--- config.mk ---
export PLATFORM = asap7
export DESIGN_NAME = bytemem_ctrl_flat
export DESIGN_NICKNAME = d
export VERILOG_FILES = /design/src/rtl/bytemem_ctrl_pkg.sv /design/src/rtl/bytemem_ctrl_if.sv /design/src/rtl/bytemem_ctrl_arb2_rr.sv /design/src/rtl/bytemem_ctrl.sv /design/src/flat_wrapper.sv
export SDC_FILE = /design/constraint.sdc
export NUM_CORES = 1
export LEC_CHECK = 0
export ABC_AREA = 1
export ABC_CLOCK_PERIOD_IN_PS = 390
export BUFFER_PORTS_ARGS = -buffer_cell BUFx2_ASAP7_75t_R
export CELL_PAD_IN_SITES_DETAIL_PLACEMENT = 1
export CELL_PAD_IN_SITES_GLOBAL_PLACEMENT = 2
export CORE_ASPECT_RATIO = 0.6
export CORE_MARGIN = 0.5
export CORE_UTILIZATION = 35
export CORNER = TC
export CTS_CLUSTER_SIZE = 14
export DETAILED_ROUTE_END_ITERATION = 6
export MAX_ROUTING_LAYER = M5
export PLACE_DENSITY = 0.79
export SETUP_SLACK_MARGIN = 20.0
export SKIP_CTS_REPAIR_TIMING = 1
export SYNTH_ARGS = -nofsm -noshare
export SYNTH_HDL_FRONTEND = slang
export SYNTH_SLANG_ARGS = --single-unit
--- constraint.sdc ---
# times in ps, capacitances in fF
create_clock -name clk -period 390 [get_ports clk]
set_clock_uncertainty 10 [all_clocks]
set_input_delay 39 -clock clk [delete_from_list [all_inputs] [get_ports clk]]
set_output_delay 39 -clock clk [all_outputs]
set_load 2 [all_outputs]
--- src/rtl/bytemem_ctrl_pkg.sv ---
// -----------------------------------------------------------------------------
// bytemem_ctrl_pkg
// Shared types and helpers for the byte-memory controller:
//   - state_e : controller FSM state encoding
//   - port_e  : which requester owns the current transaction
//   - SZ_*    : access size encodings (10 and 11 both mean word)
//   - size_last() : size -> number of bytes minus one
//   - size_mask() : size -> zero-extension mask for read data
//   - byte_sel()  : pick byte lane k of a 32-bit store word
// -----------------------------------------------------------------------------
package bytemem_ctrl_pkg;

  typedef enum logic [1:0] {
    IDLE  = 2'b00,
    READ  = 2'b01,
    WRITE = 2'b10,
    DONE  = 2'b11
  } state_e;

  typedef enum logic {
    PORT_IF = 1'b0,
    PORT_D  = 1'b1
  } port_e;

  localparam logic [1:0] SZ_BYTE = 2'b00;
  localparam logic [1:0] SZ_HALF = 2'b01;
  localparam logic [1:0] SZ_WORD = 2'b10;

  // Bit positions of each requester in the arbiter request/grant vectors.
  localparam int IDX_IF = 0;
  localparam int IDX_D  = 1;

  function automatic logic [1:0] size_last(input logic [1:0] sz);
    logic [1:0] r;
    case (sz)
      SZ_BYTE: r = 2'd0;
      SZ_HALF: r = 2'd1;
      default: r = 2'd3;
    endcase
    return r;
  endfunction

  function automatic logic [31:0] size_mask(input logic [1:0] sz);
    logic [31:0] m;
    case (sz)
      SZ_BYTE: m = 32'h0000_00FF;
      SZ_HALF: m = 32'h0000_FFFF;
      default: m = 32'hFFFF_FFFF;
    endcase
    return m;
  endfunction

  function automatic logic [7:0] byte_sel(input logic [31:0] w, input logic [1:0] k);
    logic [7:0] b;
    case (k)
      2'd0:    b = w[7:0];
      2'd1:    b = w[15:8];
      2'd2:    b = w[23:16];
      default: b = w[31:24];
    endcase
    return b;
  endfunction

endpackage

--- src/rtl/bytemem_ctrl_if.sv ---
// -----------------------------------------------------------------------------
// bytemem_ctrl_if
// Bundles the fetch port, the data port and the byte-memory port of the
// controller.
//   slave  : the controller side (takes requests, drives the memory)
//   master : the environment side (requesters plus the memory read path)
// Signals:
//   if_req/if_addr -> if_rdata/if_ack        fetch (always 32-bit read)
//   d_req/d_wr/d_size/d_addr/d_wdata -> d_rdata/d_ack   data load/store
//   mem_addr/mem_wdata/mem_enable/mem_wr <- mem_rdata   memory port
// -----------------------------------------------------------------------------
interface bytemem_ctrl_if;

  logic        if_req;
  logic [31:0] if_addr;
  logic [31:0] if_rdata;
  logic        if_ack;

  logic        d_req;
  logic        d_wr;
  logic [1:0]  d_size;
  logic [31:0] d_addr;
  logic [31:0] d_wdata;
  logic [31:0] d_rdata;
  logic        d_ack;

  logic [31:0] mem_addr;
  logic [7:0]  mem_wdata;
  logic        mem_enable;
  logic        mem_wr;
  logic [31:0] mem_rdata;

  modport slave (
    input  if_req, if_addr,
    output if_rdata, if_ack,
    input  d_req, d_wr, d_size, d_addr, d_wdata,
    output d_rdata, d_ack,
    output mem_addr, mem_wdata, mem_enable, mem_wr,
    input  mem_rdata
  );

  modport master (
    output if_req, if_addr,
    input  if_rdata, if_ack,
    output d_req, d_wr, d_size, d_addr, d_wdata,
    input  d_rdata, d_ack,
    input  mem_addr, mem_wdata, mem_enable, mem_wr,
    output mem_rdata
  );

endinterface

--- src/rtl/bytemem_ctrl_arb2_rr.sv ---
// -----------------------------------------------------------------------------
// arb2_rr
// Two-requester round-robin arbiter. Bit 0 is the fetch port, bit 1 the data
// port. On a tie the port that did not win last time is granted; after reset
// the data port wins the first tie. The pointer only moves when grant_en_i is
// high and a grant is actually issued.
// Ports:
//   clk, rst     : clock, asynchronous active-low reset
//   req_i[1:0]   : request vector
//   grant_en_i   : grants are only issued (and the pointer moved) when high
//   gnt_o[1:0]   : one-hot grant, combinational
// -----------------------------------------------------------------------------
module arb2_rr (
  input  logic       clk,
  input  logic       rst,
  input  logic [1:0] req_i,
  input  logic       grant_en_i,
  output logic [1:0] gnt_o
);

  // 1 = data port has priority on the next tie.
  logic prio_d_q;
  logic prio_d_d;

  // Grant resolution from requests and the priority pointer.
  always_comb begin
    gnt_o = 2'b00;
    if (grant_en_i) begin
      case (req_i)
        2'b01:   gnt_o = 2'b01;
        2'b10:   gnt_o = 2'b10;
        2'b11:   gnt_o = prio_d_q ? 2'b10 : 2'b01;
        default: gnt_o = 2'b00;
      endcase
    end else begin
      gnt_o = 2'b00;
    end
  end

  // Next pointer: after a fetch grant the data port is favoured, and vice versa.
  always_comb begin
    prio_d_d = prio_d_q;
    if (gnt_o != 2'b00) begin
      prio_d_d = gnt_o[0];
    end else begin
      prio_d_d = prio_d_q;
    end
  end

  // Priority pointer register.
  always_ff @(posedge clk or negedge rst) begin
    if (!rst) begin
      prio_d_q <= 1'b1;
    end else begin
      prio_d_q <= prio_d_d;
    end
  end

endmodule

--- src/rtl/bytemem_ctrl.sv ---
// -----------------------------------------------------------------------------
// bytemem_ctrl
// Shares a byte-write / word-read memory between a fetch port and a data
// port. Stores are split into consecutive single-byte writes; reads use the
// memory's 32-bit combinational read path and are registered before return.
// Ports:
//   clk  : clock, rising edge
//   rst  : asynchronous active-low reset
//   bus  : bytemem_ctrl_if.slave (fetch port, data port, memory port)
// All outputs on bus are driven straight from registers. The memory signals
// for a given cycle are therefore computed one cycle early, from the next
// state, so that they line up with READ/WRITE.
// -----------------------------------------------------------------------------
module bytemem_ctrl
  import bytemem_ctrl_pkg::*;
(
  input  logic          clk,
  input  logic          rst,
  bytemem_ctrl_if.slave bus
);

  state_e      state_q,     state_d;
  logic [1:0]  cnt_q,       cnt_d;
  port_e       port_q,      port_d;
  logic [31:0] addr_q,      addr_d;
  logic [1:0]  size_q,      size_d;
  logic        wr_q,        wr_d;
  logic [31:0] wdata_q,     wdata_d;

  logic [31:0] if_rdata_q,  if_rdata_d;
  logic [31:0] d_rdata_q,   d_rdata_d;
  logic        if_ack_q,    if_ack_d;
  logic        d_ack_q,     d_ack_d;

  logic [31:0] mem_addr_q,  mem_addr_d;
  logic [7:0]  mem_wdata_q, mem_wdata_d;
  logic        mem_en_q,    mem_en_d;
  logic        mem_wr_q,    mem_wr_d;

  logic [1:0]  req_s;
  logic [1:0]  gnt_s;
  logic        grant_en_s;

  assign req_s      = {bus.d_req, bus.if_req};
  assign grant_en_s = (state_q == IDLE);

  arb2_rr u_arb (
    .clk        (clk),
    .rst        (rst),
    .req_i      (req_s),
    .grant_en_i (grant_en_s),
    .gnt_o      (gnt_s)
  );

  // FSM next state, transaction latch, read capture and next memory drive.
  always_comb begin
    state_d     = state_q;
    cnt_d       = cnt_q;
    port_d      = port_q;
    addr_d      = addr_q;
    size_d      = size_q;
    wr_d        = wr_q;
    wdata_d     = wdata_q;
    if_rdata_d  = if_rdata_q;
    d_rdata_d   = d_rdata_q;
    if_ack_d    = 1'b0;
    d_ack_d     = 1'b0;
    mem_addr_d  = 32'h0000_0000;
    mem_wdata_d = 8'h00;
    mem_en_d    = 1'b0;
    mem_wr_d    = 1'b0;

    case (state_q)
      IDLE: begin
        if (gnt_s != 2'b00) begin
          if (gnt_s[IDX_D]) begin
            port_d  = PORT_D;
            addr_d  = bus.d_addr;
            size_d  = bus.d_size;
            wr_d    = bus.d_wr;
            wdata_d = bus.d_wdata;
          end else begin
            port_d  = PORT_IF;
            addr_d  = bus.if_addr;
            size_d  = SZ_WORD;
            wr_d    = 1'b0;
            wdata_d = 32'h0000_0000;
          end
          cnt_d       = 2'd0;
          state_d     = wr_d ? WRITE : READ;
          // First memory cycle is driven straight from the freshly latched request.
          mem_en_d    = 1'b1;
          mem_wr_d    = wr_d;
          mem_addr_d  = addr_d;
          mem_wdata_d = wr_d ? wdata_d[7:0] : 8'h00;
        end else begin
          state_d = IDLE;
        end
      end

      READ: begin
        if (port_q == PORT_D) begin
          d_rdata_d = bus.mem_rdata & size_mask(size_q);
          d_ack_d   = 1'b1;
        end else begin
          if_rdata_d = bus.mem_rdata & size_mask(size_q);
          if_ack_d   = 1'b1;
        end
        state_d = DONE;
      end

      WRITE: begin
        if (cnt_q == size_last(size_q)) begin
          state_d = DONE;
          cnt_d   = 2'd0;
          if (port_q == PORT_D) begin
            d_ack_d = 1'b1;
          end else begin
            if_ack_d = 1'b1;
          end
        end else begin
          // Next byte: address wraps naturally at 2^32.
          cnt_d       = cnt_q + 2'd1;
          mem_en_d    = 1'b1;
          mem_wr_d    = 1'b1;
          mem_addr_d  = addr_q + {30'd0, cnt_d};
          mem_wdata_d = byte_sel(wdata_q, cnt_d);
        end
      end

      DONE: begin
        state_d = IDLE;
        cnt_d   = 2'd0;
      end

      default: begin
        state_d = IDLE;
        cnt_d   = 2'd0;
      end
    endcase
  end

  // State, transaction and output registers.
  always_ff @(posedge clk or negedge rst) begin
    if (!rst) begin
      state_q     <= IDLE;
      cnt_q       <= 2'd0;
      port_q      <= PORT_D;
      addr_q      <= 32'h0000_0000;
      size_q      <= SZ_BYTE;
      wr_q        <= 1'b0;
      wdata_q     <= 32'h0000_0000;
      if_rdata_q  <= 32'h0000_0000;
      d_rdata_q   <= 32'h0000_0000;
      if_ack_q    <= 1'b0;
      d_ack_q     <= 1'b0;
      mem_addr_q  <= 32'h0000_0000;
      mem_wdata_q <= 8'h00;
      mem_en_q    <= 1'b0;
      mem_wr_q    <= 1'b0;
    end else begin
      state_q     <= state_d;
      cnt_q       <= cnt_d;
      port_q      <= port_d;
      addr_q      <= addr_d;
      size_q      <= size_d;
      wr_q        <= wr_d;
      wdata_q     <= wdata_d;
      if_rdata_q  <= if_rdata_d;
      d_rdata_q   <= d_rdata_d;
      if_ack_q    <= if_ack_d;
      d_ack_q     <= d_ack_d;
      mem_addr_q  <= mem_addr_d;
      mem_wdata_q <= mem_wdata_d;
      mem_en_q    <= mem_en_d;
      mem_wr_q    <= mem_wr_d;
    end
  end

  assign bus.if_rdata   = if_rdata_q;
  assign bus.if_ack     = if_ack_q;
  assign bus.d_rdata    = d_rdata_q;
  assign bus.d_ack      = d_ack_q;
  assign bus.mem_addr   = mem_addr_q;
  assign bus.mem_wdata  = mem_wdata_q;
  assign bus.mem_enable = mem_en_q;
  assign bus.mem_wr     = mem_wr_q;

endmodule

--- src/flat_wrapper.sv ---
// flat-port wrapper written by rule: the top's interface ports become plain ports
module bytemem_ctrl_flat import bytemem_ctrl_pkg::*;
  (clk, rst, bus_if_req, bus_if_addr, bus_if_rdata, bus_if_ack, bus_d_req, bus_d_wr, bus_d_size, bus_d_addr, bus_d_wdata, bus_d_rdata, bus_d_ack, bus_mem_addr, bus_mem_wdata, bus_mem_enable, bus_mem_wr, bus_mem_rdata);
  bytemem_ctrl_if bus_i ();
  input  logic clk;
  input  logic rst;
  input wire logic [$bits(bus_i.if_req)-1:0] bus_if_req;
  input wire logic [$bits(bus_i.if_addr)-1:0] bus_if_addr;
  output wire logic [$bits(bus_i.if_rdata)-1:0] bus_if_rdata;
  output wire logic [$bits(bus_i.if_ack)-1:0] bus_if_ack;
  input wire logic [$bits(bus_i.d_req)-1:0] bus_d_req;
  input wire logic [$bits(bus_i.d_wr)-1:0] bus_d_wr;
  input wire logic [$bits(bus_i.d_size)-1:0] bus_d_size;
  input wire logic [$bits(bus_i.d_addr)-1:0] bus_d_addr;
  input wire logic [$bits(bus_i.d_wdata)-1:0] bus_d_wdata;
  output wire logic [$bits(bus_i.d_rdata)-1:0] bus_d_rdata;
  output wire logic [$bits(bus_i.d_ack)-1:0] bus_d_ack;
  output wire logic [$bits(bus_i.mem_addr)-1:0] bus_mem_addr;
  output wire logic [$bits(bus_i.mem_wdata)-1:0] bus_mem_wdata;
  output wire logic [$bits(bus_i.mem_enable)-1:0] bus_mem_enable;
  output wire logic [$bits(bus_i.mem_wr)-1:0] bus_mem_wr;
  input wire logic [$bits(bus_i.mem_rdata)-1:0] bus_mem_rdata;
  assign bus_i.if_req = bus_if_req;
  assign bus_i.if_addr = bus_if_addr;
  assign bus_if_rdata = bus_i.if_rdata;
  assign bus_if_ack = bus_i.if_ack;
  assign bus_i.d_req = bus_d_req;
  assign bus_i.d_wr = bus_d_wr;
  assign bus_i.d_size = bus_d_size;
  assign bus_i.d_addr = bus_d_addr;
  assign bus_i.d_wdata = bus_d_wdata;
  assign bus_d_rdata = bus_i.d_rdata;
  assign bus_d_ack = bus_i.d_ack;
  assign bus_mem_addr = bus_i.mem_addr;
  assign bus_mem_wdata = bus_i.mem_wdata;
  assign bus_mem_enable = bus_i.mem_enable;
  assign bus_mem_wr = bus_i.mem_wr;
  assign bus_i.mem_rdata = bus_mem_rdata;
  bytemem_ctrl u_core (.clk(clk), .rst(rst), .bus(bus_i));
endmodule
# Word-level counts from Yosys, hierarchy flattened
# Cells that the tools add are included.
# classes
n_addsub	2
eq_ne	12
muxes	43
n_bitwise	3
n_reduce_logical	9
# ops
operator	n
$mux W32	8
$pmux W32 S2	2
$and A32 B32 Y32	2
$add A32 B2 Y32	1
$mux W8	3
$pmux W8 S3	1
$mux W2	9
$pmux W8 S2	1
$pmux W2 S3	2
$mux W1	11
$eq A2 B2 Y1 const B	5
$eq A2 B1 Y1 const B	4
$pmux W1 S2	4
$pmux W2 S4	1
$reduce_and A2 Y1	4
$logic_not A2 Y1	3
$pmux W2 S2	1
$reduce_bool A3 Y1	1
$add A2 B1 Y2 const B	1
$eq A2 B2 Y1	1
$ne A2 B1 Y1 const B	1
$ne A2 B2 Y1 const B	1
$reduce_bool A2 Y1	1
$not A1 Y1	1
# totals
reg_bits	180
word_cells	84

# Longest topological paths before layout
# Gate-level depths: netlist of the first run.
# depth
word_depth	9
depth_mapped	10

# Cells and area by module
# Synthesis of the first run repeated with hierarchy kept, for this count alone.
# hier_totals
hier_cells	977
hier_area_um2	133.961
# by_module_without_submodules
module	n_inst	cells_each	area_each_um2	seq_area_each_um2
bytemem_ctrl	1	966	132.605	67.855
arb2_rr	1	11	1.356	0.379

# Worst setup path before layout of the first run
# OpenSTA, ideal clock, no wires.
# synth_timing
path_type	register to register
startpoint	register u_core.state_q[1]
endpoint	register u_core.addr_q[17]
setup_ps	28.7
arrival_time_ps	268.5
t_required_ps	351.3
slack_ps	82.8
path_stages_with_launch	9
path_cell_list	DFFASRHQNx1 AND2x4 OA211x2 NOR2x1 INVx1 BUFx3 BUFx6f BUFx3 OAI21x1
# synth_via
elab_chain_cells	4
elab_cells_between_ends	5
classes_between	2 x mux; 3 x reduce/logical
# synth_rtl
element	line	source
start, declared	bytemem_ctrl.sv:22	state_e state_q, state_d;
start signal, assigned	bytemem_ctrl.sv:162	state_q <= state_d;
$logic_not A2 Y1 (*)	bytemem_ctrl.sv:45, bytemem_ctrl.sv:73	
$mux W2	bytemem_ctrl_arb2_rr.sv:28	if (grant_en_i) begin
$reduce_bool A2 Y1	bytemem_ctrl.sv:75	if (gnt_s != 2'b00) begin
$reduce_and A2 Y1 (no line)	n/a	
end signal, assigned	bytemem_ctrl.sv:165	addr_q <= addr_d;
end, declared	bytemem_ctrl.sv:25	logic [31:0] addr_q, addr_d;
# Every way passes the cells marked *; elsewhere a longest branch is shown, timed or not.
# A chain may end at the register's enable or synchronous reset.

# Worst setup path in the final report of the first run
# layout_timing
startpoint	register u_core.state_q[1]
endpoint	register u_core.addr_q[20]
# The elaborated chain is that of the path after synthesis.

==> Implementation_results.wiki, run 1 <==
{| class="wikitable"
! Metric !! Value
|-
| Combined area of all synthesized cells || ~130 um2
|-
| Skew-Pair Late Insertion Delay || around 81 ps
|-
| Multi-input combinational cell area || a little over 50 um2
|-
| Combined global-route utilization of all metal layers || 0.131
|-
| CTS Sinks || 180
|-
| Cells along the critical path || AND2x4, OA211x2, NOR2x1, INVx2, BUFx10, OA21x2, OAI21x1, OAI21x1, BUFx2
|-
| Total inserted antenna cells || 0
|-
| Number of nets in the layout || around 1,700
|-
| Final HPWL from detailed placement || approximately 2500 um
|-
| Endpoint of the worst register-to-register path || u_core.addr_q[20]$_DFFE_PN0P_
|-
| Achievable frequency || ~2.8 GHz
|-
| Sequential area share after synthesis || 0.517
|-
| Die span in x || about 26 um
|-
| Slowest stage cell, crit path || DFFASRHQNx1_ASAP7_75t_R
|-
| Max VDD drop || 4340 uV
|-
| Number of pins with negative max-slew slack in the final report || 0
|-
| Reg-to-Reg Start || u_core.state_q[1]$_DFFE_PN0P_
|-
| Number of search-and-repair iterations in the first detailed-routing pass || 5
|-
| Buffering stage count on the worst path with inverters included || 3
|-
| Routed wire length || around 3700 um
|-
| Effective utilization at floorplan || 0.355
|-
| Number of fill cells || 2,653
|-
| Worst setup path startpoint || u_core.state_q[1]$_DFFE_PN0P_
|-
| Worst Path Required || 453 ps
|-
| Drt initial violations || ~280
|-
| Buffer type at the clock tree root || BUFx8_ASAP7_75t_R
|-
| Power after layout || between 0.002 and 0.003 W
|-
| Post-CTS clock slew at the launch and capture registers of the worst setup and hold paths || roughly 14 ps
|-
| Post-layout minimum cycle time || around 360 ps
|-
| Relative slew margins || 0.487
|-
| Residual overflow from global routing || 0
|-
| Type of the setup path with the least slack || reg -> reg
|-
| FF+latch count, synth || 180
|-
| P per Cell Area || 16,300 mW/mm2
|-
| Category of the worst setup path capture point || flop
|-
| Layout cell share with drive strength beyond 1 || 0.387
|-
| Post-synthesis area per instance || 0.142 um2
|-
| Leakage power summed over all cells || around 130 nW
|-
| Outcome || completed
|-
| Sum Neg Setup Slack || 0 ps
|-
| Async SR Flop Fraction || 1.00
|-
| Most used cell, CP || OAI21x1_ASAP7_75t_R
|-
| Count of vias placed by the detailed router || between 10,000 and 15,000
|-
| Number of synthesis warnings || 1
|-
| Number of cells traversed by the worst register-to-register path || 9
|-
| Post-route fraction of the period consumed by the critical path || 0.919
|-
| Area used by sequential logic in the layout || roughly 70 um2
|-
| Maximum number of pins on one net before global-route repair || between 70 and 80
|-
| Capture point of the worst path || u_core.addr_q[20]$_DFFE_PN0P_
|-
| Cell depth of the worst setup path || 9
|-
| Wire per inst || about 2.2 um
|-
| Hold Fails Final Rpt || 0
|-
| Type of element launching the critical path || flop
|-
| Largest area contributor in the netlist || DFFASRHQNx1_ASAP7_75t_R
|-
| Mapped Cells || 927
|-
| Area fraction of the dominant cell type after synthesis || 0.517
|-
| Number of clock buffers inserted by TritonCTS || 17
|-
| Count of input and output buffers || ~240
|-
| Dominant synthesized flop cell || DFFASRHQNx1_ASAP7_75t_R
|-
| Max Cap Viol || 0
|-
| Worst slack at placement || 54.7 ps
|-
| Data arrival at the endpoint of the critical path || between 400 and 500 ps
|-
| Antenna-violating nets left || 0
|-
| Vias in the first global route || about 9,500
|-
| Routability cong. || between 0.6 and 0.7
|-
| DRC violation count after routing || 0
|-
| Die outline area || around 420 um2
|-
| Critical path fanouts, max || 38
|-
| RSZ-0062 raised after global routing || false
|-
| CORE AREA || around 370 um2
|-
| Slew at the pin closest to its max-slew limit || 164 ps
|-
| First-pass GRT wire length || 5280 um
|-
| Number of primary I/O pins || 243
|-
| Number of library cell types mapped by synthesis || 35
|-
| Type of the most critical hold path || in -> reg
|-
| Die Span Y || between 15 and 20 um
|-
| Final worst-path setup slack || 31.8 ps
|-
| CTS Buffer Depth || 2
|-
| Slowest Stage Delay on Critical Path || 82 ps
|-
| Number of endpoints failing setup at the final stage || 0
|-
| TritonCTS clock tree || built
|-
| Delay-heaviest family, CP || compound AO/OA/AOI/OAI gates
|-
| Synth area leaders || DFFASRHQNx1_ASAP7_75t_R (52%), OAI21x1_ASAP7_75t_R (8.6%), INVx1_ASAP7_75t_R (6.4%), AO21x1_ASAP7_75t_R (5.9%), AND3x1_ASAP7_75t_R (5.0%)
|-
| Register-to-register setup slack || around 32 ps
|-
| Ratio of routed vias to standard cells || between 6 and 7
|-
| Cell Rows || between 50 and 60
|-
| Count of H-tree levels built during CTS || 4
|-
| Area added between synthesis and finish || 39.0%
|}
## cells in the mapped netlist, types with 3 or more instances
master	instances
OA21x2_ASAP7_75t_R	45
AND2x4_ASAP7_75t_R	4
NOR3x1_ASAP7_75t_R	5
BUFx3_ASAP7_75t_R	5
NOR2x1_ASAP7_75t_R	45
OR3x1_ASAP7_75t_R	17
XOR2x2_ASAP7_75t_R	7
AND2x2_ASAP7_75t_R	16
BUFx6f_ASAP7_75t_R	4
AND4x1_ASAP7_75t_R	3
AND3x1_ASAP7_75t_R	75
AO221x1_ASAP7_75t_R	7
NAND2x1_ASAP7_75t_R	34
OAI21x1_ASAP7_75t_R	97
BUFx2_ASAP7_75t_R	40
AO21x1_ASAP7_75t_R	89
AO32x1_ASAP7_75t_R	41
INVx1_ASAP7_75t_R	193
DFFASRHQNx1_ASAP7_75t_R	180
## how the worst min path moves through the flow
| stage | from | to | slack (ps) | depth (start not counted) |
|---|---|---|---|---|
| after global placement | u_core.addr_q[30]$_DFFE_PN0P_ | u_core.addr_q[30]$_DFFE_PN0P_ | 47 | 1 |
| after global routing | bus_mem_rdata[25] | u_core.bus.if_rdata[25]$_DFFE_PN0P_ | 0.3 | 4 |
| final | bus_mem_rdata[25] | u_core.bus.d_rdata[25]$_DFFE_PN0P_ | 2 | 4 |
| after detailed placement | u_core.addr_q[30]$_DFFE_PN0P_ | u_core.addr_q[30]$_DFFE_PN0P_ | 47 | 1 |
| after CTS | bus_d_wdata[7] | u_core.bus.mem_wdata[7]$_DFF_PN0_ | -34 | 2 |
| after floorplan | rst | u_core.port_q$_DFFE_PN1P_ | 2 | 0 |
## logic make-up (layout without fill, tap and decap cells)
group / count (synthesis) / after routing / synth area share
AOI/OAI and AO/OA: 284 / 284 / 0.228
xor gates and xnor gates: 9 / 9 / 0.0110
and+or+nand+nor: 209 / 209 / 0.148
adders and majority gates: 1 / 1 / 0.00110
DFF: 180 / 180 / 0.517
buffers and inverters: 243 / 725 / 0.0943
other: 1 / 180 / 0.000331
## metal layers
layer  part of all wire  wire (um)  up-vias  GRT usage
M5                0.036        131        0     0.0250
M1                    -          -     4162          -
M6                    0          0        0          -
M2                 0.43       1570     6176      0.270
M3                 0.44       1620      691      0.173
M7                    0          0        -          -
M4                0.092        337      165     0.0336
## cell type report
type                            instances  share of cell area
Inverter                              194              0.0465
Multi-Input combinational cell        503               0.279
Tie cell                              180              0.0429
Tap cell                              110              0.0175
Sequential cell                       180               0.372
Timing Repair Buffer                  501               0.203
Clock inverter                          8             0.00556
Clock buffer                           22              0.0338
## cell usage in the layout (no fill, tap or decap), types with 16 or more instances in the layout
cell / synthesis / final
BUFx2_ASAP7_75t_R: 40 / 474
INVx1_ASAP7_75t_R: 193 / 192
DFFASRHQNx1_ASAP7_75t_R: 180 / 180
TIEHIx1_ASAP7_75t_R: 1 / 180
OAI21x1_ASAP7_75t_R: 97 / 97
AO21x1_ASAP7_75t_R: 89 / 89
AND3x1_ASAP7_75t_R: 75 / 75
NOR2x1_ASAP7_75t_R: 45 / 45
OA21x2_ASAP7_75t_R: 45 / 45
AO32x1_ASAP7_75t_R: 41 / 41
NAND2x1_ASAP7_75t_R: 34 / 34
BUFx3_ASAP7_75t_R: 5 / 23
OR3x1_ASAP7_75t_R: 17 / 17
AND2x2_ASAP7_75t_R: 16 / 16
BUFx16f_ASAP7_75t_R: 0 / 16
## flip-flops by register name, indices dropped and copies added (netlist names)
| signal | cells |
|---|---|
| u_core.bus.mem_addr | 32 |
| u_core.bus.mem_wr | 1 |
| u_core.wdata_q | 32 |
| u_core.bus.if_ack | 1 |
| u_core.u_arb.prio_d_q | 1 |
| u_core.bus.d_ack | 1 |
| u_core.bus.mem_wdata | 8 |
| u_core.size_q | 2 |
| u_core.port_q | 1 |
| u_core.addr_q | 32 |
| u_core.bus.mem_enable | 1 |
| u_core.state_q | 2 |
| u_core.bus.d_rdata | 32 |
| u_core.cnt_q | 2 |
| u_core.bus.if_rdata | 32 |
## worst register-to-register path, stage by stage, from the launching register on
cell	delay, ps
DFFASRHQNx1_ASAP7_75t_R	82
AND2x4_ASAP7_75t_R	35
OA211x2_ASAP7_75t_R	38
NOR2x1_ASAP7_75t_R	17
INVx2_ASAP7_75t_R	27
BUFx10_ASAP7_75t_R	44
OA21x2_ASAP7_75t_R	47
OAI21x1_ASAP7_75t_R	12
OAI21x1_ASAP7_75t_R	17
BUFx2_ASAP7_75t_R	22
## where the power goes
group	internal (W)	switching, W
combinational	0.000620	0.000781
clock	0.000346	0.000238
sequential	0.000849	0.000150
## stage by stage
| step | std cells | utilization | area (um2) | hold slack [ps] |
|---|---|---|---|---|
| 6_report | 1698 | 0.494 | 184 | 2.43 |
| 5_1_grt | 1698 | 0.494 | 184 | 0.298 |
| 4_1_cts | 1465 | 0.448 | 167 | -33.7 |
| 3_5_place_dp | 1435 | 0.429 | 159 | 47.1 |
| 3_3_place_gp | 1435 | 0.429 | 159 | 46.9 |
| 2_1_floorplan | 1106 | - | 140 | 2.33 |
Note: power is estimated with default switching activity, not from simulation.
==> run 2, diff against run 1 <==
ABC_AREA = not set   (was 1)
==> Implementation_results.wiki, run 2 <==
{| class="wikitable"
! Metric !! Value
|-
| Number of library cell types mapped by synthesis || 28
|-
| Slowest stage cell, crit path || DFFASRHQNx1_ASAP7_75t_R
|-
| Clock share of power || 0.183
|-
| Wire length on M3 || approximately 1600 um
|-
| Category of the worst setup path capture point || flop
|-
| Slowest Stage Delay on Critical Path || approximately 76 ps
|-
| Combined global-route utilization of all metal layers || 0.131
|-
| Routability cong. || between 0.6 and 0.7
|-
| Number of search-and-repair iterations in the first detailed-routing pass || 4
|-
| Effective utilization at floorplan || 0.358
|-
| Count of H-tree levels built during CTS || 4
|-
| Synth area leaders || DFFASRHQNx1_ASAP7_75t_R (51%), AO21x1_ASAP7_75t_R (7.7%), AO32x1_ASAP7_75t_R (5.9%), NOR2x1_ASAP7_75t_R (5.6%), INVx1_ASAP7_75t_R (5.2%)
|-
| Post-layout minimum cycle time || 352 ps
|-
| Area fraction of the dominant cell type after synthesis || 0.510
|-
| Final HPWL from detailed placement || approximately 2500 um
|-
| Worst Path Required || roughly 450 ps
|-
| Layout cell share with drive strength beyond 1 || 0.377
|-
| Largest area contributor in the netlist || DFFASRHQNx1_ASAP7_75t_R
|-
| Outcome || completed
|-
| Post-CTS clock slew at the launch and capture registers of the worst setup and hold paths || between 10 and 15 ps
|-
| P per Cell Area || around 17,000 mW/mm2
|-
| Achievable frequency || about 2.8 GHz
|-
| Area added between synthesis and finish || 34.5%
|-
| Type of the most critical hold path || in -> reg
|-
| Internal power || a little under 0.002 W
|-
| Post-synthesis area per instance || ~0.14 um2
|-
| Number of synthesis warnings || 1
|-
| First-pass GRT wire length || roughly 5400 um
|-
| Async SR Flop Fraction || 1.00
|-
| Drt initial violations || 300
|-
| Type of the setup path with the least slack || reg -> reg
|-
| Combined area of all synthesized cells || around 130 um2
|-
| Power after layout || 0.00313 W
|-
| Residual overflow from global routing || 0
|-
| Skew-Pair Late Insertion Delay || around 82 ps
|-
| Routed wire length || about 3700 um
|-
| Count of input and output buffers || approximately 240
|-
| CORE AREA || 374 um2
|-
| Number of primary I/O pins || 243
|-
| Switching Power || 0.00120 W
|-
| Vias in the first global route || between 9,000 and 10,000
|-
| Number of pins with negative max-slew slack in the final report || 0
|-
| Ratio of routed vias to standard cells || 6.77
|-
| M4 WL post-DR || around 320 um
|-
| Proportion of power drawn by flip-flops and latches || 0.344
|-
| Die outline area || 424 um2
|-
| Antenna-violating nets left || 0
|-
| Top library cells by usage in the layout, fill and taps aside || BUFx2_ASAP7_75t_R (401), DFFASRHQNx1_ASAP7_75t_R (180), TIEHIx1_ASAP7_75t_R (180)
|-
| Cell with the most instances after synthesis || DFFASRHQNx1_ASAP7_75t_R
|-
| Count of vias placed by the detailed router || 11,200
|-
| Final core area utilization || 0.481
|-
| Commonest non-fill, non-tap cell in the layout || BUFx2_ASAP7_75t_R
|-
| Slew at the pin closest to its max-slew limit || between 150 and 200 ps
|-
| Relative slew margins || 0.431
|-
| Dominant synthesized flop cell || DFFASRHQNx1_ASAP7_75t_R
|-
| FF+latch count, synth || between 150 and 200
|-
| Die Span Y || ~16 um
|-
| Wire per inst || 2.25 um
|-
| DRC violation count after routing || 0
|-
| Die span in x || ~26 um
|-
| Ranking of synthesized cells by instance count || DFFASRHQNx1_ASAP7_75t_R (180), INVx1_ASAP7_75t_R (159), AO21x1_ASAP7_75t_R (118), NOR2x1_ASAP7_75t_R (85), AO32x1_ASAP7_75t_R (68)
|-
| Max VDD drop || about 7000 uV
|-
| Max Cap Viol || 0
|-
| Data arrival at the endpoint of the critical path || just over 400 ps
|-
| TritonCTS clock tree || built
|-
| Leakage power summed over all cells || approximately 120 nW
|-
| Post-route fraction of the period consumed by the critical path || 0.903
|-
| Number of nets in the layout || roughly 1,600
|-
| Buffer type at the clock tree root || BUFx8_ASAP7_75t_R
|-
| Sum Neg Setup Slack || 0 ps
|-
| RSZ-0062 raised after global routing || false
|-
| Net Sw Frac || 0.384
|-
| Combinational cell fraction of total power || 0.473
|-
| Cell Rows || 55
|-
| Number of endpoints failing setup at the final stage || 0
|-
| CTS Sinks || between 150 and 200
|-
| Number of clock buffers inserted by TritonCTS || 17
|-
| Total inserted antenna cells || 0
|-
| Maximum number of pins on one net before global-route repair || 69
|-
| Hold Fails Final Rpt || 0
|-
| CTS Buffer Depth || 2
|-
| Critical path fanouts, max || 14
|-
| Cells along the critical path || AO21x1, AO221x1, OR3x2, OR5x1, AO32x1
|-
| Sequential area share after synthesis || 0.510
|-
| Mapped Cells || between 900 and 1,000
|-
| Length of routed wiring on M2 || between 1500 and 2000 um
|-
| Type of element launching the critical path || flop
|}
[run 2: cell types whose count changed in the layout (fill, tap and decap cells not counted), moves of 11 or more]
cell	before	now
OAI21x1_ASAP7_75t_R	97	10
BUFx2_ASAP7_75t_R	474	401
NOR2x1_ASAP7_75t_R	45	85
INVx1_ASAP7_75t_R	192	159
AND3x1_ASAP7_75t_R	75	46
AO21x1_ASAP7_75t_R	89	118
AO32x1_ASAP7_75t_R	41	68
AND2x2_ASAP7_75t_R	16	33
NAND2x1_ASAP7_75t_R	34	46
OR4x1_ASAP7_75t_R	2	14
OR5x1_ASAP7_75t_R	0	12
OA211x2_ASAP7_75t_R	2	13
OA21x2_ASAP7_75t_R	45	34
[run 2: power by group through the flow]
stage | clock network (W) | logic (W) | registers [W]
2_1_floorplan | 0 | 0.00113 | 0.00105
3_3_place_gp | 0 | 0.00143 | 0.00108
3_5_place_dp | 0 | 0.00144 | 0.00109
4_1_cts | 0.000583 | 0.00144 | 0.00108
5_1_grt | 0.000598 | 0.00156 | 0.00109
6_report | 0.000575 | 0.00148 | 0.00108
[run 2: cell type report]
type | instances | area (um2)
tie cells | 180 | 7.87
multi-input cells | 539 | 53.5
repair buffers | 430 | 32.3
inverters | 159 | 6.95
clock buffers | 21 | 6.07
fillers | 2593 | 194
well taps | 138 | 4.02
clock inverters | 10 | 0.875
flip-flops and latches | 180 | 68.2
[run 2: metal layers]
metal  track usage  part of all wire
M2           0.263              0.43
M3           0.177              0.44
M4          0.0321             0.085
M5          0.0281             0.041
M6               -                 0
M7               -                 0
[run 2: critical path: cells and delay by family (launching register included)]
family | cells | cell delay, ps
AND/OR/NAND/NOR | 2 | 124
flip-flops | 1 | 76
AO/OA/AOI/OAI | 3 | 126
[run 2: kinds of logic (layout without fill, tap and decap cells)]
kind of cell    after synthesis  count (layout)  synth area share
flops                       180             180             0.510
buf+inv                     226             620            0.0896
xor+xnor                     13              13            0.0156
other cells                   1             180          0.000327
simple gates                269             269             0.181
compound gates              257             257             0.203
[run 2: final timing paths]
check                      slack [ps]                                end  cells after the start                          start
setup / recovery                   38  u_core.bus.mem_addr[18]$_DFF_PN0_                      5   u_core.addr_q[0]$_DFFE_PN0P_
hold / removal                      3   u_core.bus.mem_addr[3]$_DFF_PN0_                      4                  bus_d_addr[3]
setup reg to reg                   38  u_core.bus.mem_addr[18]$_DFF_PN0_                      5   u_core.addr_q[0]$_DFFE_PN0P_
hold reg to reg                    58      u_core.wdata_q[2]$_DFFE_PN0P_                      2  u_core.wdata_q[2]$_DFFE_PN0P_
max in group asynchronous         265  u_core.bus.mem_addr[13]$_DFF_PN0_                      5                            rst
min in group asynchronous          20          u_core.port_q$_DFFE_PN1P_                      5                            rst
[run 2: per-stage QoR]
step,hold WS [ps],area [um2],setup WS [ps],cells
after floorplan,2.33,142,68.5,1125
after global placement,41.9,161,37.5,1466
after detailed placement,41.1,161,35.0,1466
after CTS,-47.0,168,30.8,1497
after global routing,-0.772,180,33.8,1657
final,3.41,180,37.9,1657
==> run 3, diff against run 2 <==
REMOVE_ABC_BUFFERS = 1   (was not set)
==> Implementation_results.wiki, run 3 (synthesis results as in run 2) <==
{| class="wikitable"
! Metric !! Value
|-
| Wire length on M3 || between 1500 and 2000 um
|-
| Die span in x || 26.2 um
|-
| Combined global-route utilization of all metal layers || 0.131
|-
| CORE AREA || roughly 370 um2
|-
| Antenna-violating nets left || 0
|-
| Area added between synthesis and finish || 34.3%
|-
| Layout cell share with drive strength beyond 1 || 0.372
|-
| Max VDD drop || between 5000 and 6000 uV
|-
| CTS Sinks || 180
|-
| Number of endpoints failing setup at the final stage || 0
|-
| Outcome || completed
|-
| Top library cells by usage in the layout, fill and taps aside || BUFx2_ASAP7_75t_R (393), DFFASRHQNx1_ASAP7_75t_R (180), TIEHIx1_ASAP7_75t_R (180)
|-
| CTS Buffer Depth || 2
|-
| Number of fill cells || about 2,600
|-
| Final core area utilization || 0.481
|-
| Length of routed wiring on M2 || between 1000 and 1500 um
|-
| Max Cap Viol || 0
|-
| Count of vias placed by the detailed router || about 11,000
|-
| Die Span Y || 16.1 um
|-
| Number of clock buffers inserted by TritonCTS || 17
|-
| Drt initial violations || about 250
|-
| Type of the most critical hold path || in -> reg
|-
| Commonest non-fill, non-tap cell in the layout || BUFx2_ASAP7_75t_R
|-
| Worst Path Required || between 400 and 500 ps
|-
| Number of nets in the layout || roughly 1,600
|-
| Ratio of routed vias to standard cells || 6.78
|-
| Post-layout minimum cycle time || between 300 and 400 ps
|-
| DRC violation count after routing || 0
|-
| Achievable frequency || roughly 2.8 GHz
|-
| Top Layer Used || M5
|-
| Slew at the pin closest to its max-slew limit || roughly 150 ps
|-
| Maximum number of pins on one net before global-route repair || 100
|-
| Post-CTS clock slew at the launch and capture registers of the worst setup and hold paths || 14 ps
|-
| Type of the setup path with the least slack || reg -> reg
|-
| Routed wire length || 3660 um
|-
| RSZ-0062 raised after global routing || false
|-
| Count of input and output buffers || approximately 240
|-
| Category of the worst setup path capture point || flop
|-
| P per Cell Area || between 15,000 and 20,000 mW/mm2
|-
| Effective utilization at floorplan || 0.358
|-
| Cell Rows || between 50 and 60
|-
| Vias in the first global route || between 9,000 and 10,000
|-
| Worst hold slack after final layout || ~1.4 ps
|-
| M4 WL post-DR || approximately 280 um
|-
| Residual overflow from global routing || 0
|-
| Buffer type at the clock tree root || BUFx8_ASAP7_75t_R
|-
| Number of pins with negative max-slew slack in the final report || 0
|-
| Post-route fraction of the period consumed by the critical path || 0.929
|-
| Leakage power summed over all cells || roughly 120 nW
|-
| Count of H-tree levels built during CTS || 4
|-
| Relative slew margins || 0.520
|-
| Skew-Pair Late Insertion Delay || just over 80 ps
|-
| Die outline area || ~420 um2
|-
| Number of primary I/O pins || about 240
|-
| Data arrival at the endpoint of the critical path || 423 ps
|-
| Routability cong. || roughly 0.59
|-
| First-pass GRT wire length || 5390 um
|-
| Multi-input combinational cell area || 53.5 um2
|-
| Area used by sequential logic in the layout || 68.2 um2
|-
| Hold Fails Final Rpt || 0
|-
| Number of search-and-repair iterations in the first detailed-routing pass || 4
|-
| Critical path fanouts, max || 14
|-
| Type of element launching the critical path || flop
|-
| Total inserted antenna cells || 0
|-
| TritonCTS clock tree || built
|-
| Wire per inst || around 2.2 um
|-
| Final HPWL from detailed placement || between 2000 and 2500 um
|}
run 3: routing by layer:
metal | global-route usage | up-vias
M1 | - | 4098
M2 | 0.248 | 6170
M3 | 0.185 | 671
M4 | 0.0326 | 206
M5 | 0.0323 | 0
M6 | - | 0
M7 | - | -
run 3: cell type report:
| class | instances | area share |
|---|---|---|
| Tap cell | 138 | 0.0224 |
| Multi-Input combinational cell | 539 | 0.298 |
| Timing Repair Buffer | 417 | 0.175 |
| Tie cell | 180 | 0.0438 |
| Clock inverter | 10 | 0.00812 |
| Sequential cell | 180 | 0.380 |
| Clock buffer | 22 | 0.0345 |
| Inverter | 159 | 0.0387 |
run 3: power by group:
group | total (W) | switching [W] | leakage (nW) | internal, W
clock network | 0.000598 | 0.000247 | 11.0 | 0.000351
logic | 0.00145 | 0.000756 | 80.1 | 0.000697
registers | 0.00108 | 0.000198 | 29.9 | 0.000877
total | 0.00313 | 0.00120 | 121 | 0.00192
run 3: final timing paths:
kind	startpoint	endpoint	slack, ps	cells after the start
setup / recovery	u_core.cnt_q[0]$_DFFE_PN0P_	u_core.bus.mem_addr[18]$_DFF_PN0_	28	5
hold / removal	bus_d_addr[24]	u_core.bus.mem_addr[24]$_DFF_PN0_	1	4
setup reg to reg	u_core.cnt_q[0]$_DFFE_PN0P_	u_core.bus.mem_addr[18]$_DFF_PN0_	28	5
hold reg to reg	u_core.wdata_q[8]$_DFFE_PN0P_	u_core.wdata_q[8]$_DFFE_PN0P_	57	2
max in group asynchronous	rst	u_core.bus.mem_addr[3]$_DFF_PN0_	286	5
min in group asynchronous	rst	u_core.u_arb.prio_d_q$_DFFE_PN1P_	22	5
run 3: stage by stage:
step	cells	worst slack [ps]	area, um2	power [W]	TNS [ps]
after CTS	1493	22.0	168	0.00311	0
final	1645	27.7	180	0.00313	0
after global routing	1645	22.8	180	0.00325	0
after detailed placement	1461	23.4	161	0.00251	0
after global placement	1461	29.6	161	0.00249	0
after floorplan	1058	-111	137	0.00212	-8622
run 3: critical path, stage by stage, from the launching register on:
cell and delay [ps]:
DFFASRHQNx1_ASAP7_75t_R 80, NOR2x1_ASAP7_75t_R 25, AO221x1_ASAP7_75t_R 70, OR3x1_ASAP7_75t_R 77, OR5x1_ASAP7_75t_R 56, AO32x1_ASAP7_75t_R 31
